**config.mk**
```make
export PLATFORM = ihp-sg13g2
export DESIGN_NAME = counter_seq_ctrl
export DESIGN_NICKNAME = d
export VERILOG_FILES = /design/src/rtl/counter_ctrl_pkg.sv /design/src/rtl/counter_core.sv /design/src/rtl/counter_seq_ctrl.sv
export SDC_FILE = /design/constraint.sdc
export NUM_CORES = 1
export LEC_CHECK = 0
export ABC_AREA = 1
export BUFFER_PORTS_ARGS = -buffer_cell sg13g2_buf_2
export CAP_MARGIN = 20
export CORE_MARGIN = 24
export CORE_UTILIZATION = 61
export CTS_BUF_LIST = sg13g2_buf_4 sg13g2_buf_8
export CTS_CLUSTER_SIZE = 5
export DETAILED_ROUTE_END_ITERATION = 10
export PLACE_DENSITY = 0.85
export SLEW_MARGIN = 20
export SYNTH_ARGS = -nofsm -noshare
export SYNTH_HDL_FRONTEND = slang
export SYNTH_SLANG_ARGS = --single-unit
```
**constraint.sdc**
```tcl
create_clock -name clk -period 1.6 [get_ports clk]
set_input_delay 0.32 -clock clk [delete_from_list [all_inputs] [get_ports clk]]
set_output_delay 0.32 -clock clk [all_outputs]
set_load 0.1 [all_outputs]
```
**src/rtl/counter_ctrl_pkg.sv**
```systemverilog
// Shared types for the counter sequencer: command opcodes, FSM states and the
// opcode encodings used on the command interface.
package counter_ctrl_pkg;

  localparam int OP_W = 2;

  localparam logic [OP_W-1:0] OP_ENC_NOP  = 2'd0;
  localparam logic [OP_W-1:0] OP_ENC_LOAD = 2'd1;
  localparam logic [OP_W-1:0] OP_ENC_UP   = 2'd2;
  localparam logic [OP_W-1:0] OP_ENC_DOWN = 2'd3;

  typedef enum logic [OP_W-1:0] {
    OP_NOP  = OP_ENC_NOP,
    OP_LOAD = OP_ENC_LOAD,
    OP_UP   = OP_ENC_UP,
    OP_DOWN = OP_ENC_DOWN
  } op_e;

  typedef enum logic [1:0] {
    S_IDLE,
    S_LOAD,
    S_RUN,
    S_DONE
  } state_e;

endpackage

```
**src/rtl/counter_core.sv**
```systemverilog
// Loadable up/down counter datapath.
// Ports:
//   clk, rst      - rising-edge clock, async active-high reset (count -> 0)
//   load          - load data_load this edge (wins over ce)
//   data_load     - value to load
//   ce            - count enable
//   up_down       - 1 = increment, 0 = decrement (modular)
//   count_out     - current count
//   max_count     - count_out is all ones
//   zero          - count_out is zero
module counter_core #(
  parameter int WIDTH = 4
) (
  input  logic             clk,
  input  logic             rst,
  input  logic             load,
  input  logic [WIDTH-1:0] data_load,
  input  logic             ce,
  input  logic             up_down,
  output logic [WIDTH-1:0] count_out,
  output logic             max_count,
  output logic             zero
);

  always_ff @(posedge clk or posedge rst) begin
    if (rst) begin
      count_out <= '0;
    end else if (load) begin
      count_out <= data_load;
    end else if (ce) begin
      if (up_down) count_out <= count_out + WIDTH'(1);
      else         count_out <= count_out - WIDTH'(1);
    end
  end

  assign max_count = (count_out == '1);
  assign zero      = (count_out == '0);

endmodule

```
**src/rtl/counter_seq_ctrl.sv**
```systemverilog
// Command-driven sequencer around counter_core: runs LOAD, COUNT-UP-N and
// COUNT-DOWN-N jobs, one at a time, with optional saturation and abort.
// Ports:
//   clk, rst          - rising-edge clock, async active-high reset
//   cmd_valid/ready   - command handshake (accept = valid & ready at an edge)
//   cmd_op            - 0=NOP 1=LOAD 2=UP 3=DOWN
//   cmd_data          - LOAD value
//   cmd_steps         - UP/DOWN step count
//   cfg_saturate      - sampled at accept; stop at max/zero instead of wrapping
//   abort             - ends a running UP/DOWN job
//   count_out         - counter value; max_count/zero decoded from it
//   busy              - job in progress
//   done              - one-cycle completion pulse
//   bound_hit/aborted - how the last job ended; held until the next accept
module counter_seq_ctrl
  import counter_ctrl_pkg::*;
#(
  parameter int WIDTH  = 4,
  parameter int STEP_W = 8
) (
  input  logic              clk,
  input  logic              rst,
  input  logic              cmd_valid,
  output logic              cmd_ready,
  input  logic [1:0]        cmd_op,
  input  logic [WIDTH-1:0]  cmd_data,
  input  logic [STEP_W-1:0] cmd_steps,
  input  logic              cfg_saturate,
  input  logic              abort,
  output logic [WIDTH-1:0]  count_out,
  output logic              max_count,
  output logic              zero,
  output logic              busy,
  output logic              done,
  output logic              bound_hit,
  output logic              aborted
);

  state_e            state, state_d;
  op_e               op_q;
  logic [WIDTH-1:0]  data_q;
  logic [STEP_W-1:0] remaining;
  logic              sat_q;

  logic accept;
  logic core_load, core_ce, core_up;
  logic set_bound, set_abort;

  assign cmd_ready = (state == S_IDLE);
  assign busy      = (state != S_IDLE);
  assign done      = (state == S_DONE);
  assign accept    = cmd_valid & cmd_ready;

  counter_core #(.WIDTH(WIDTH)) u_core (
    .clk       (clk),
    .rst       (rst),
    .load      (core_load),
    .data_load (data_q),
    .ce        (core_ce),
    .up_down   (core_up),
    .count_out (count_out),
    .max_count (max_count),
    .zero      (zero)
  );

  always_comb begin
    state_d   = state;
    core_load = 1'b0;
    core_ce   = 1'b0;
    core_up   = (op_q == OP_UP);
    set_bound = 1'b0;
    set_abort = 1'b0;
    case (state)
      S_IDLE: begin
        if (accept) begin
          case (op_e'(cmd_op))
            OP_NOP:  state_d = S_DONE;
            OP_LOAD: state_d = S_LOAD;
            default: state_d = (cmd_steps == '0) ? S_DONE : S_RUN;
          endcase
        end
      end
      S_LOAD: begin
        core_load = 1'b1;
        state_d   = S_DONE;
      end
      S_RUN: begin
        // Abort is checked before the bound so it wins when both coincide.
        if (abort) begin
          set_abort = 1'b1;
          state_d   = S_DONE;
        end else if (sat_q && (core_up ? max_count : zero)) begin
          set_bound = 1'b1;
          state_d   = S_DONE;
        end else begin
          core_ce = 1'b1;
          if (remaining == STEP_W'(1)) state_d = S_DONE;
        end
      end
      S_DONE: state_d = S_IDLE;
      default: state_d = S_IDLE;
    endcase
  end

  always_ff @(posedge clk or posedge rst) begin
    if (rst) begin
      state     <= S_IDLE;
      op_q      <= OP_NOP;
      data_q    <= '0;
      remaining <= '0;
      sat_q     <= 1'b0;
      bound_hit <= 1'b0;
      aborted   <= 1'b0;
    end else begin
      state <= state_d;
      if (accept) begin
        op_q      <= op_e'(cmd_op);
        data_q    <= cmd_data;
        remaining <= cmd_steps;
        sat_q     <= cfg_saturate;
        bound_hit <= 1'b0;
        aborted   <= 1'b0;
      end else begin
        if (core_ce)   remaining <= remaining - STEP_W'(1);
        if (set_bound) bound_hit <= 1'b1;
        if (set_abort) aborted   <= 1'b1;
      end
    end
  end

endmodule

```
==> impl_metrics.toml, run 1 <==
[run_status]
status = "completed"

[finish]
final_common_cell = "nand2_1"
final_cell_mix = "nand2_1 (40), buf_2 (30), dfrbpq_1 (23)"
finalInstanceArea_um2 = 2878
drive_above_1_share = 0.2455
nFillCells = 186
fin_nets = 244
antennaDiodeCount = 0
area_growth_syn_to_layout_pct = 14.02

[setup_path]
crit_required_ns = 1.28
cp-startpoint = "u_core.count_out[2]$_DFFE_PP0P_"
path_max_fanout = 6
worstSetupEndpointType = "primary output"
start_kind = "register"
reg2reg_slack_ns = 0.51
crit_type = "register to primary output"
rr_worst_depth = 8
crit_arrival_ns = 0.85
setup.worst_path.end = "max_count"
rr_startpoint = "state[1]$_DFFE_PP0P_"
rr_endpoint = "remaining[2]$_DFFE_PP0P_"

[synth]
synth_cell_types = 21
synthCells = 185
ys_seq_area_frac = 0.4464
ys_warn_count = 1
ys_seq_elements = 23
synth_flop_cell = "dfrbpq_1"
syn_avg_cell_area_um2 = 13.64
synth_nets = 204
syn_area_um2 = 2524

[clock_network]
cts_resized = 0
clk_transition_reported_paths_ns = 0.04
clk_latency_ns = 0.19
cts.sinks = 23
root_buffer = "buf_4"
cts_buffer_depth = 2
holdBufCountCts = 0
cts_tree = "built"
cts_setup_buffers = 0
cts-buffers-inserted = 5
htree_levels = 2

[placed_design]
place_hpwl_um = 3970
portBuffers = 29
place_ws_ns = 0.4547
place_area_um2 = 2800
gp_congestion = 0.5274

[global_routing]
grt_pass1_wl_um = 7675
grt_overflow = 0
antenna_found_initial = 0
grt_pass1_vias = 1294
grt_max_degree = 9
grt_util_all_layers = 0.05514

[floorplan]
num_rows = 16
die-area_um2 = 12620
die_w_um = 112.3
start_util = 0.6488
core-area_um2 = 3890
die_h_um = 112.3
num_io_pins = 30
tapCellCount = 0

[routing]
routedWlPerCell_um = 21.23
wl_um = 4756
drtIter0Drc = 85
viasPerCell = 5.647
firstDrtPassIters = 4
drc = 0
via_count = 1265
drtAntennaViolNets = 0

[timing]
drv_fanout = 0
fin_ws_ns = 0.4280
skew_ns = 0.004033
fin_crit_ns = 1.172
fin_hold_ws_ns = 0.2863
finalHoldViolCount = 0
finalSetupViolCount = 0
relSlewSlack = 0.8844
rsz0062_at_grt = "no"
drv_slew = 0
tns_ns = 0
max_freq_ghz = 0.8533
post-route-period-util = 0.7325
tightestPinTransition_ns = 0.2900

[job]
cap_violations = 0

[pwr]
p_per_area_nw_per_um2 = 1004
p_leak_nw = 79.93
total_power_mw = 2.888
ir_drop_mv = 7.765

[worst_hold_path]
hold_path.class = "register to register"
==> cell families after synthesis <==
kind of cell | share of synthesized area
AOI/OAI and AO/OA | 0.1006
xor gates and xnor gates | 0.02876
buffers and inverters | 0.06542
DFF | 0.4464
muxes | 0.02157
and+or+nand+nor | 0.3372
==> cell usage after synthesis, types with 2 or more instances <==
master | number | area (µm²)
nand2b_1 | 4 | 36.29
nand3_1 | 10 | 90.72
inv_1 | 21 | 114.3
o21ai_1 | 15 | 136.1
a21oi_1 | 13 | 117.9
nor2_1 | 20 | 145.2
nand2_1 | 40 | 290.3
mux2_1 | 3 | 54.43
nor4_1 | 2 | 21.77
nor3_1 | 5 | 45.36
nor2b_1 | 2 | 18.14
nand2_2 | 7 | 76.20
nor2_2 | 9 | 97.98
dfrbpq_1 | 23 | 1127
xnor2_1 | 5 | 72.58
==> metal layers <==
metal   up-vias  global-route usage  routed length (µm)
Metal2      558              0.1354                2490
Metal5        -                   0                   0
Metal3       20             0.09038                2169
Metal1      687                   -                   -
Metal4        0                   0                  96
==> flip-flops by register name, summed over array words and instances, names as in the netlist <==
signal and count:
sat_q 1, bound_hit 1, state 2, aborted 1, u_core.count_out 4, op_q 2, remaining 8, data_q 4
==> worst min path at each step <==
| stage | start | endpoint | slack, ns | cells after the start |
|---|---|---|---|---|
| finish | bound_hit$_DFFE_PP0P_ | bound_hit$_DFFE_PP0P_ | 0.29 | 2 |
| floorplan | data_q[2]$_DFFE_PP0P_ | data_q[2]$_DFFE_PP0P_ | 0.27 | 2 |
| CTS | bound_hit$_DFFE_PP0P_ | bound_hit$_DFFE_PP0P_ | 0.29 | 2 |
| global route | cmd_data[0] | data_q[0]$_DFFE_PP0P_ | 0.31 | 2 |
| detailed placement | bound_hit$_DFFE_PP0P_ | bound_hit$_DFFE_PP0P_ | 0.28 | 2 |
| global placement | bound_hit$_DFFE_PP0P_ | bound_hit$_DFFE_PP0P_ | 0.28 | 2 |
==> critical path, cell delays in order (launching register included) <==
cell      delay, ns
dfrbpq_1       0.26
nand2_1        0.10
nor2_2         0.08
buf_2          0.23
==> layout make-up <==
class | count | area (µm²) | area share
clock inverter | 1 | 5.443 | 0.001892
clock buffer | 5 | 72.58 | 0.02522
timing repair buffer | 35 | 308.4 | 0.1072
sequential | 23 | 1127 | 0.3916
multi-input combinational | 137 | 1232 | 0.4281
inverter | 23 | 132.5 | 0.04603
==> power by group <==
| group | switching (mW) | internal [mW] |
|---|---|---|
| sequential | 0.162 | 1.16 |
| clock | 0.119 | 0.117 |
| combinational | 0.925 | 0.406 |
| total | 1.21 | 1.68 |
==> stage by stage <==
step                  util  instances
detailed placement  0.7197        218
global placement    0.7197        218
floorplan                -        185
global route        0.7397        224
CTS                 0.7397        224
finish              0.7397        224
(Power assumes the default switching activity.)
==> run 2, diff against run 1 <==
--- a/config.mk
+++ b/config.mk
@@ -5,15 +5,15 @@
 export SDC_FILE = /design/constraint.sdc
 export NUM_CORES = 1
 export LEC_CHECK = 0
-export ABC_AREA = 1
+export ABC_AREA = 0
 export BUFFER_PORTS_ARGS = -buffer_cell sg13g2_buf_2
 export CAP_MARGIN = 20
 export CORE_MARGIN = 24
-export CORE_UTILIZATION = 61
+export CORE_UTILIZATION = 51
 export CTS_BUF_LIST = sg13g2_buf_4 sg13g2_buf_8
 export CTS_CLUSTER_SIZE = 5
 export DETAILED_ROUTE_END_ITERATION = 10
-export PLACE_DENSITY = 0.85
+export PLACE_DENSITY = 0.76
 export SLEW_MARGIN = 20
 export SYNTH_ARGS = -nofsm -noshare
 export SYNTH_HDL_FRONTEND = slang
==> constraint.sdc (replaced) <==
create_clock -name clk -period 0.95 [get_ports clk]
set_input_delay 0.19 -clock clk [delete_from_list [all_inputs] [get_ports clk]]
set_output_delay 0.19 -clock clk [all_outputs]
set_load 0.1 [all_outputs]
==> run 2 against run 1 <==
Synthesized cell count shrank 22%. Critical path type is now register to register. Sequential power is 66% higher. Cell count is 11% higher. Clock-buffer cell count did not move. Critical endpoint is now remaining[5]$_DFFE_PP0P_. Largest power group unchanged. Utilization increased by 8.4 points. The run now ends with setup timing unresolved. Sequential share of layout area down 7.6 points. Die area grew 7.8%. Register-to-register slack lost 0.70 ns.
==> impl_metrics.toml, run 2 <==
[pwr]
ir_drop_mv = 27.31
p_leak_nw = 82.13
power_frac_comb = 0.545
power_frac_seq = 0.379
intPower_mw = 3.599
clkPwrFrac = 0.076
power_switching_mw = 2.191
switching_share = 0.3784
p_per_area_nw_per_um2 = 1605

[clock_network]
holdBufCountCts = 0
clk_transition_reported_paths_ns = 0.05
clk_latency_ns = 0.20
cts-buffers-inserted = 5
cts.sinks = 23
htree_levels = 2
cts_tree = "built"
root_buffer = "buf_4"
cts_buffer_depth = 2

[synth]
syn_area_um2 = 2402
synth_top_area_share = 0.4691
syn_avg_cell_area_um2 = 16.68
synth_area_leaders = "dfrbpq_1 (47%), mux2_1 (4.5%), nand2_1 (4.2%)"
synthXorXnorAreaFrac = 0.01209
ys_seq_elements = 23
yosys.area_share.simple = 0.3172
synth_compound_area_frac = 0.09284
ys_seq_area_frac = 0.4691
ys_warn_count = 1
yosysTopAreaCell = "dfrbpq_1"
synthCells = 144
synth_common_cells = "dfrbpq_1 (23), nand2_1 (14), nor2_1 (11)"
synth.most_common_cell = "dfrbpq_1"
synth_comb_area_leader = "simple AND/OR/NAND/NOR gates"
synth_nets = 163
muxShareOfSynthArea = 0.05363
synth_cell_types = 33
synth_flop_cell = "dfrbpq_1"

[routing]
routedWlPerCell_um = 25.87
firstDrtPassIters = 4
wl_um = 6415
drtIter0Drc = 121
via_count = 1494
drtAntennaViolNets = 0
drc = 0
viasPerCell = 6.024

[finish]
reg.largest.list = "remaining: 8 flops, data_q: 4 flops, u_core.count_out: 4 flops"
antennaDiodeCount = 0
final_cell_mix = "buf_1 (50), buf_2 (35), dfrbpq_1 (16)"
stdcell_count = 248
drive_above_1_share = 0.3871
largest_register_ffs = 8
top_register = "remaining"
fin_nets = 266
final_common_cell = "buf_1"
area_growth_syn_to_layout_pct = 50.15
nFillCells = 169

[setup_path]
rr_startpoint = "op_q[1]$_DFFE_PP0P_"
max_stage_delay_ns = 0.20
crit_cells = 7
crit_required_ns = 1.02
crit_chain = "nor2b_2 -> nand4_1 -> nand3_1 -> buf_4 -> buf_2 -> nand3_1 -> nand4_1"
reg2reg_slack_ns = -0.19
critPathTopFamily = "simple AND/OR/NAND/NOR gates"
crit_arrival_ns = 1.22
rr_worst_depth = 7
rr_endpoint = "remaining[5]$_DFFE_PP0P_"
cpMaxStageDelayCell = "dfrbpq_2"
path_max_fanout = 7
cp_num_buf_inv = 2
crit_type = "register to register"
worstSetupEndpointType = "register"
start_kind = "register"

[timing]
finalSetupViolCount = 25
tns_ns = -2.590
fin_hold_ws_ns = 0.1824
drv_slew = 0
fin_ws_ns = -0.1939
drv_fanout = 0
tightestPinTransition_ns = 0.2525
post-route-period-util = 1.204
fin_crit_ns = 1.144
rsz0062_at_grt = "yes"
max_freq_ghz = 0.8742
finalHoldViolCount = 0
relSlewSlack = 0.8993
skew_ns = 0.007828

[global_routing]
antenna_found_initial = 0
grt_pass1_vias = 1443
grt_pass1_wl_um = 9360
grt_util_all_layers = 0.06194
grt_overflow = 0
grt_max_degree = 9

[floorplan]
num_rows = 17
core-area_um2 = 4380
start_util = 0.5485
tapCellCount = 0
die-area_um2 = 13600
die_w_um = 116.6
num_io_pins = 30
die_h_um = 116.6

[worst_hold_path]
holdPathStages = 2
hold_start = "cmd_data[1]"
whs_endpoint = "data_q[1]$_DFFE_PP0P_"
hold_path.class = "input pin to register"

[placed_design]
gp_congestion = 0.5168
place_inst = 215
place_ws_ns = -0.1110
portBuffers = 29
place_hpwl_um = 4364

[run_status]
status = "finished, violations left"
failed_checks = "setup timing"

[job]
cap_violations = 0
==> run 2: timing repair <==
action                                  4_1_cts  5_1_grt
gates resized for setup                      30       24
gates cloned                                  0        0
pin swaps                                    12       13
endpoints found under the setup margin       21       29
setup buffers                                11       15
==> run 2: worst reg2reg max path: cells and delay by family, from the launching register on <==
| family | cells | stage delay [ns] |
|---|---|---|
| buffers and inverters | 2 | 0.24 |
| and+or+nand+nor | 5 | 0.58 |
| DFF | 1 | 0.20 |
==> run 2: cell type report <==
type	count	area [µm²]	share of cell area
multi-input combinational	109	1214	0.3365
sequential	23	1139	0.3159
timing repair buffer	100	1094	0.3033
clock buffer	5	72.58	0.02012
inverter	8	70.76	0.01962
clock inverter	3	16.33	0.004527
==> run 2: power groups by stage <==
stage | Clock (mW) | Sequential, mW | Combinational, mW
2_1_floorplan | 0 | 2.57 | 1.31
3_3_place_gp | 0 | 2.17 | 2.31
3_5_place_dp | 0 | 2.18 | 2.36
4_1_cts | 0.443 | 2.18 | 2.80
5_1_grt | 0.486 | 2.23 | 3.36
6_report | 0.440 | 2.19 | 3.16
==> run 2: how the worst max path moves through the flow <==
stage / endpoint / start / slack, ns
floorplan: remaining[0]$_DFFE_PP0P_ / u_core.count_out[0]$_DFFE_PP0P_ / -0.26
global placement: remaining[0]$_DFFE_PP0P_ / op_q[1]$_DFFE_PP0P_ / -0.08
detailed placement: remaining[0]$_DFFE_PP0P_ / op_q[1]$_DFFE_PP0P_ / -0.11
CTS: remaining[0]$_DFFE_PP0P_ / u_core.count_out[2]$_DFFE_PP0P_ / -0.09
global route: remaining[5]$_DFFE_PP0P_ / op_q[1]$_DFFE_PP0P_ / -0.31
finish: remaining[5]$_DFFE_PP0P_ / op_q[1]$_DFFE_PP0P_ / -0.19
==> run 2: logic make-up after synthesis <==
kind of cell              Yosys count
muxes                               7
and+or+nand+nor                    78
buffers and inverters              12
xor gates and xnor gates            2
AOI/OAI and AO/OA                  22
DFF                                23
==> run 2: per-stage QoR <==
step,area [µm²],power [mW],util
6_report,3607,5.790,0.8235
5_1_grt,3607,6.074,0.8235
4_1_cts,3400,5.423,0.7763
3_5_place_dp,3001,4.542,0.6852
3_3_place_gp,3001,4.471,0.6852
2_1_floorplan,2457,3.888,-
==> run 2: layer usage <==
metal   up-vias  part of all wire  routed length (µm)  GRT usage
Metal1      734                 -                   -          -
Metal3       71              0.38                2432    0.09013
Metal4        0             0.074                 476   0.003401
Metal5        -                 0                   0          0
Metal2      689              0.55                3506     0.1636
==> run 3, diff against run 2 <==
--- a/config.mk
+++ b/config.mk
@@ -9,11 +9,12 @@
 export BUFFER_PORTS_ARGS = -buffer_cell sg13g2_buf_2
 export CAP_MARGIN = 20
 export CORE_MARGIN = 24
-export CORE_UTILIZATION = 51
+export CORE_UTILIZATION = 45
 export CTS_BUF_LIST = sg13g2_buf_4 sg13g2_buf_8
 export CTS_CLUSTER_SIZE = 5
 export DETAILED_ROUTE_END_ITERATION = 10
-export PLACE_DENSITY = 0.76
+export PLACE_DENSITY = 0.68
+export SETUP_SLACK_MARGIN = 0.05
 export SLEW_MARGIN = 20
 export SYNTH_ARGS = -nofsm -noshare
 export SYNTH_HDL_FRONTEND = slang
==> run 3 against run 2 <==
The flow still finishes with violations (setup timing). Sequential power about the same. Maximum frequency up 5.0%. Register-to-register slack improved by 0.05 ns. Largest cell class unchanged. Critical endpoint unchanged. Clock power fell by 3%. Cell count fell by 2.0%. Critical path type unchanged. Flip-flop and latch count unchanged. Cell area is 4.1% higher. Via count is 5.4% lower. First-iteration DRC count shrank 36%. Worst hold slack better by 0.0054 ns. Sequential share of layout area shrank 1.2 points. Highest routed layer unchanged. Setup slack better by 0.054 ns.
==> impl_metrics.toml, run 3 (synthesis results as in run 2) <==
[setup_path]
start_kind = "register"
path_max_fanout = 3
max_stage_delay_ns = 0.20
crit_chain = "nor2b_2 -> nand4_1 -> buf_1 -> buf_1 -> nand4_1 -> or3_1 -> nand4_1"
crit_required_ns = 1.00
cp_common_cell = "nand4_1"
crit_type = "register to register"
worstSetupEndpointType = "register"
cpMaxStageDelayCell = "dfrbpq_2"
rr_worst_depth = 7
crit_arrival_ns = 1.14

[timing]
tightestPinTransition_ns = 0.2163
post-route-period-util = 1.147
rsz0062_at_grt = "yes"
drv_fanout = 0
finalHoldViolCount = 0
max_freq_ghz = 0.9180
fin_crit_ns = 1.089
skew_ns = 0.007332
drv_slew = 0
finalSetupViolCount = 25
fin_hold_ws_ns = 0.1878
relSlewSlack = 0.9137
fin_ws_ns = -0.1394

[finish]
final_common_cell = "buf_1"
area_growth_syn_to_layout_pct = 56.27
final_cell_mix = "buf_1 (44), buf_2 (28), buf_8 (17)"
largest_register_ffs = 8
fin_nets = 261
top_register = "remaining"
stdcell_count = 243
reg.largest.list = "remaining: 8 flops, data_q: 4 flops, u_core.count_out: 4 flops"
drive_above_1_share = 0.4198
antennaDiodeCount = 0

[clock_network]
cts.sinks = 23
root_buffer = "buf_4"
cts-buffers-inserted = 5
cts_tree = "built"
clk_latency_ns = 0.19
clk_transition_reported_paths_ns = 0.05
htree_levels = 2
cts_buffer_depth = 2
holdBufCountCts = 0

[job]
cap_violations = 0

[routing]
drc = 0
drtIter0Drc = 77
firstDrtPassIters = 4
via_count = 1413
viasPerCell = 5.815
routedWlPerCell_um = 24.03
wl_um = 5840
drtAntennaViolNets = 0

[floorplan]
tapCellCount = 0
core-area_um2 = 4964
num_io_pins = 30
die_w_um = 121.1
die-area_um2 = 14660
start_util = 0.4839
num_rows = 18
die_h_um = 121.1

[worst_hold_path]
hold_path.class = "input pin to register"
holdPathStages = 2

[run_status]
failed_checks = "setup timing"
status = "finished, violations left"

[pwr]
ir_drop_mv = 12.47
p_leak_nw = 113.2
p_per_area_nw_per_um2 = 1601

[global_routing]
grt_util_all_layers = 0.05644
grt_pass1_vias = 1440
antenna_found_initial = 0
grt_overflow = 0
grt_pass1_wl_um = 9144
grt_max_degree = 9

[placed_design]
gp_congestion = 0.4959
portBuffers = 29
place_hpwl_um = 4460
place_inst = 213
[run 3: path summary, 6_finish.rpt]
check / from / endpoint / slack [ns]
worst max-delay path: op_q[1]$_DFFE_PP0P_ / remaining[5]$_DFFE_PP0P_ / -0.14
worst min-delay path: cmd_data[1] / data_q[1]$_DFFE_PP0P_ / 0.19
worst max register to register: op_q[1]$_DFFE_PP0P_ / remaining[5]$_DFFE_PP0P_ / -0.14
worst min register to register: bound_hit$_DFFE_PP0P_ / bound_hit$_DFFE_PP0P_ / 0.29
max in group asynchronous: rst / data_q[2]$_DFFE_PP0P_ / 0.41
min in group asynchronous: rst / state[0]$_DFFE_PP0P_ / 0.35
[run 3: routing by layer]
metal   routed length [µm]  global-route usage  vias up
Metal5                   0                   0        -
Metal4                 259            0.002274        0
Metal3                2469             0.08663       48
Metal2                3112              0.1439      638
Metal1                   -                   -      727
[run 3: power breakdown]
part           internal, mW  switching, mW
Clock                 0.204          0.222
Sequential             1.98          0.229
Combinational          1.63           1.75
Total                  3.81           2.20
[run 3: repair_timing]
item	CTS	global route
resized for setup	51	14
pin swaps	18	14
setup buffers	15	9
setup endpoints to repair	30	29
[run 3: per-stage QoR]
step	util	TNS [ns]	worst slack, ns	instance area, µm²	power [mW]
2_1_floorplan	-	-3.631	-0.2552	2457	3.888
3_3_place_gp	0.6086	-0.7786	-0.1053	3021	4.505
3_5_place_dp	0.6086	-1.634	-0.1563	3021	4.596
4_1_cts	0.7200	-1.276	-0.09796	3574	5.702
5_1_grt	0.7562	-3.645	-0.2198	3754	6.299
6_report	0.7562	-1.846	-0.1394	3754	6.010
[run 3: final cells by class]
type,instances,area (µm²)
clock buffers,5,72.58
clock inverters,3,16.33
fillers,208,1210
inverters,8,70.76
multi-input cells,109,1237
flip-flops and latches,23,1141
repair buffers,95,1216
[run 3: critical path: cells and delay by family (launching register included)]
kind	cells	cell delay [ns]
and+or+nand+nor	5	0.56
DFF	1	0.20
buffers and inverters	2	0.18
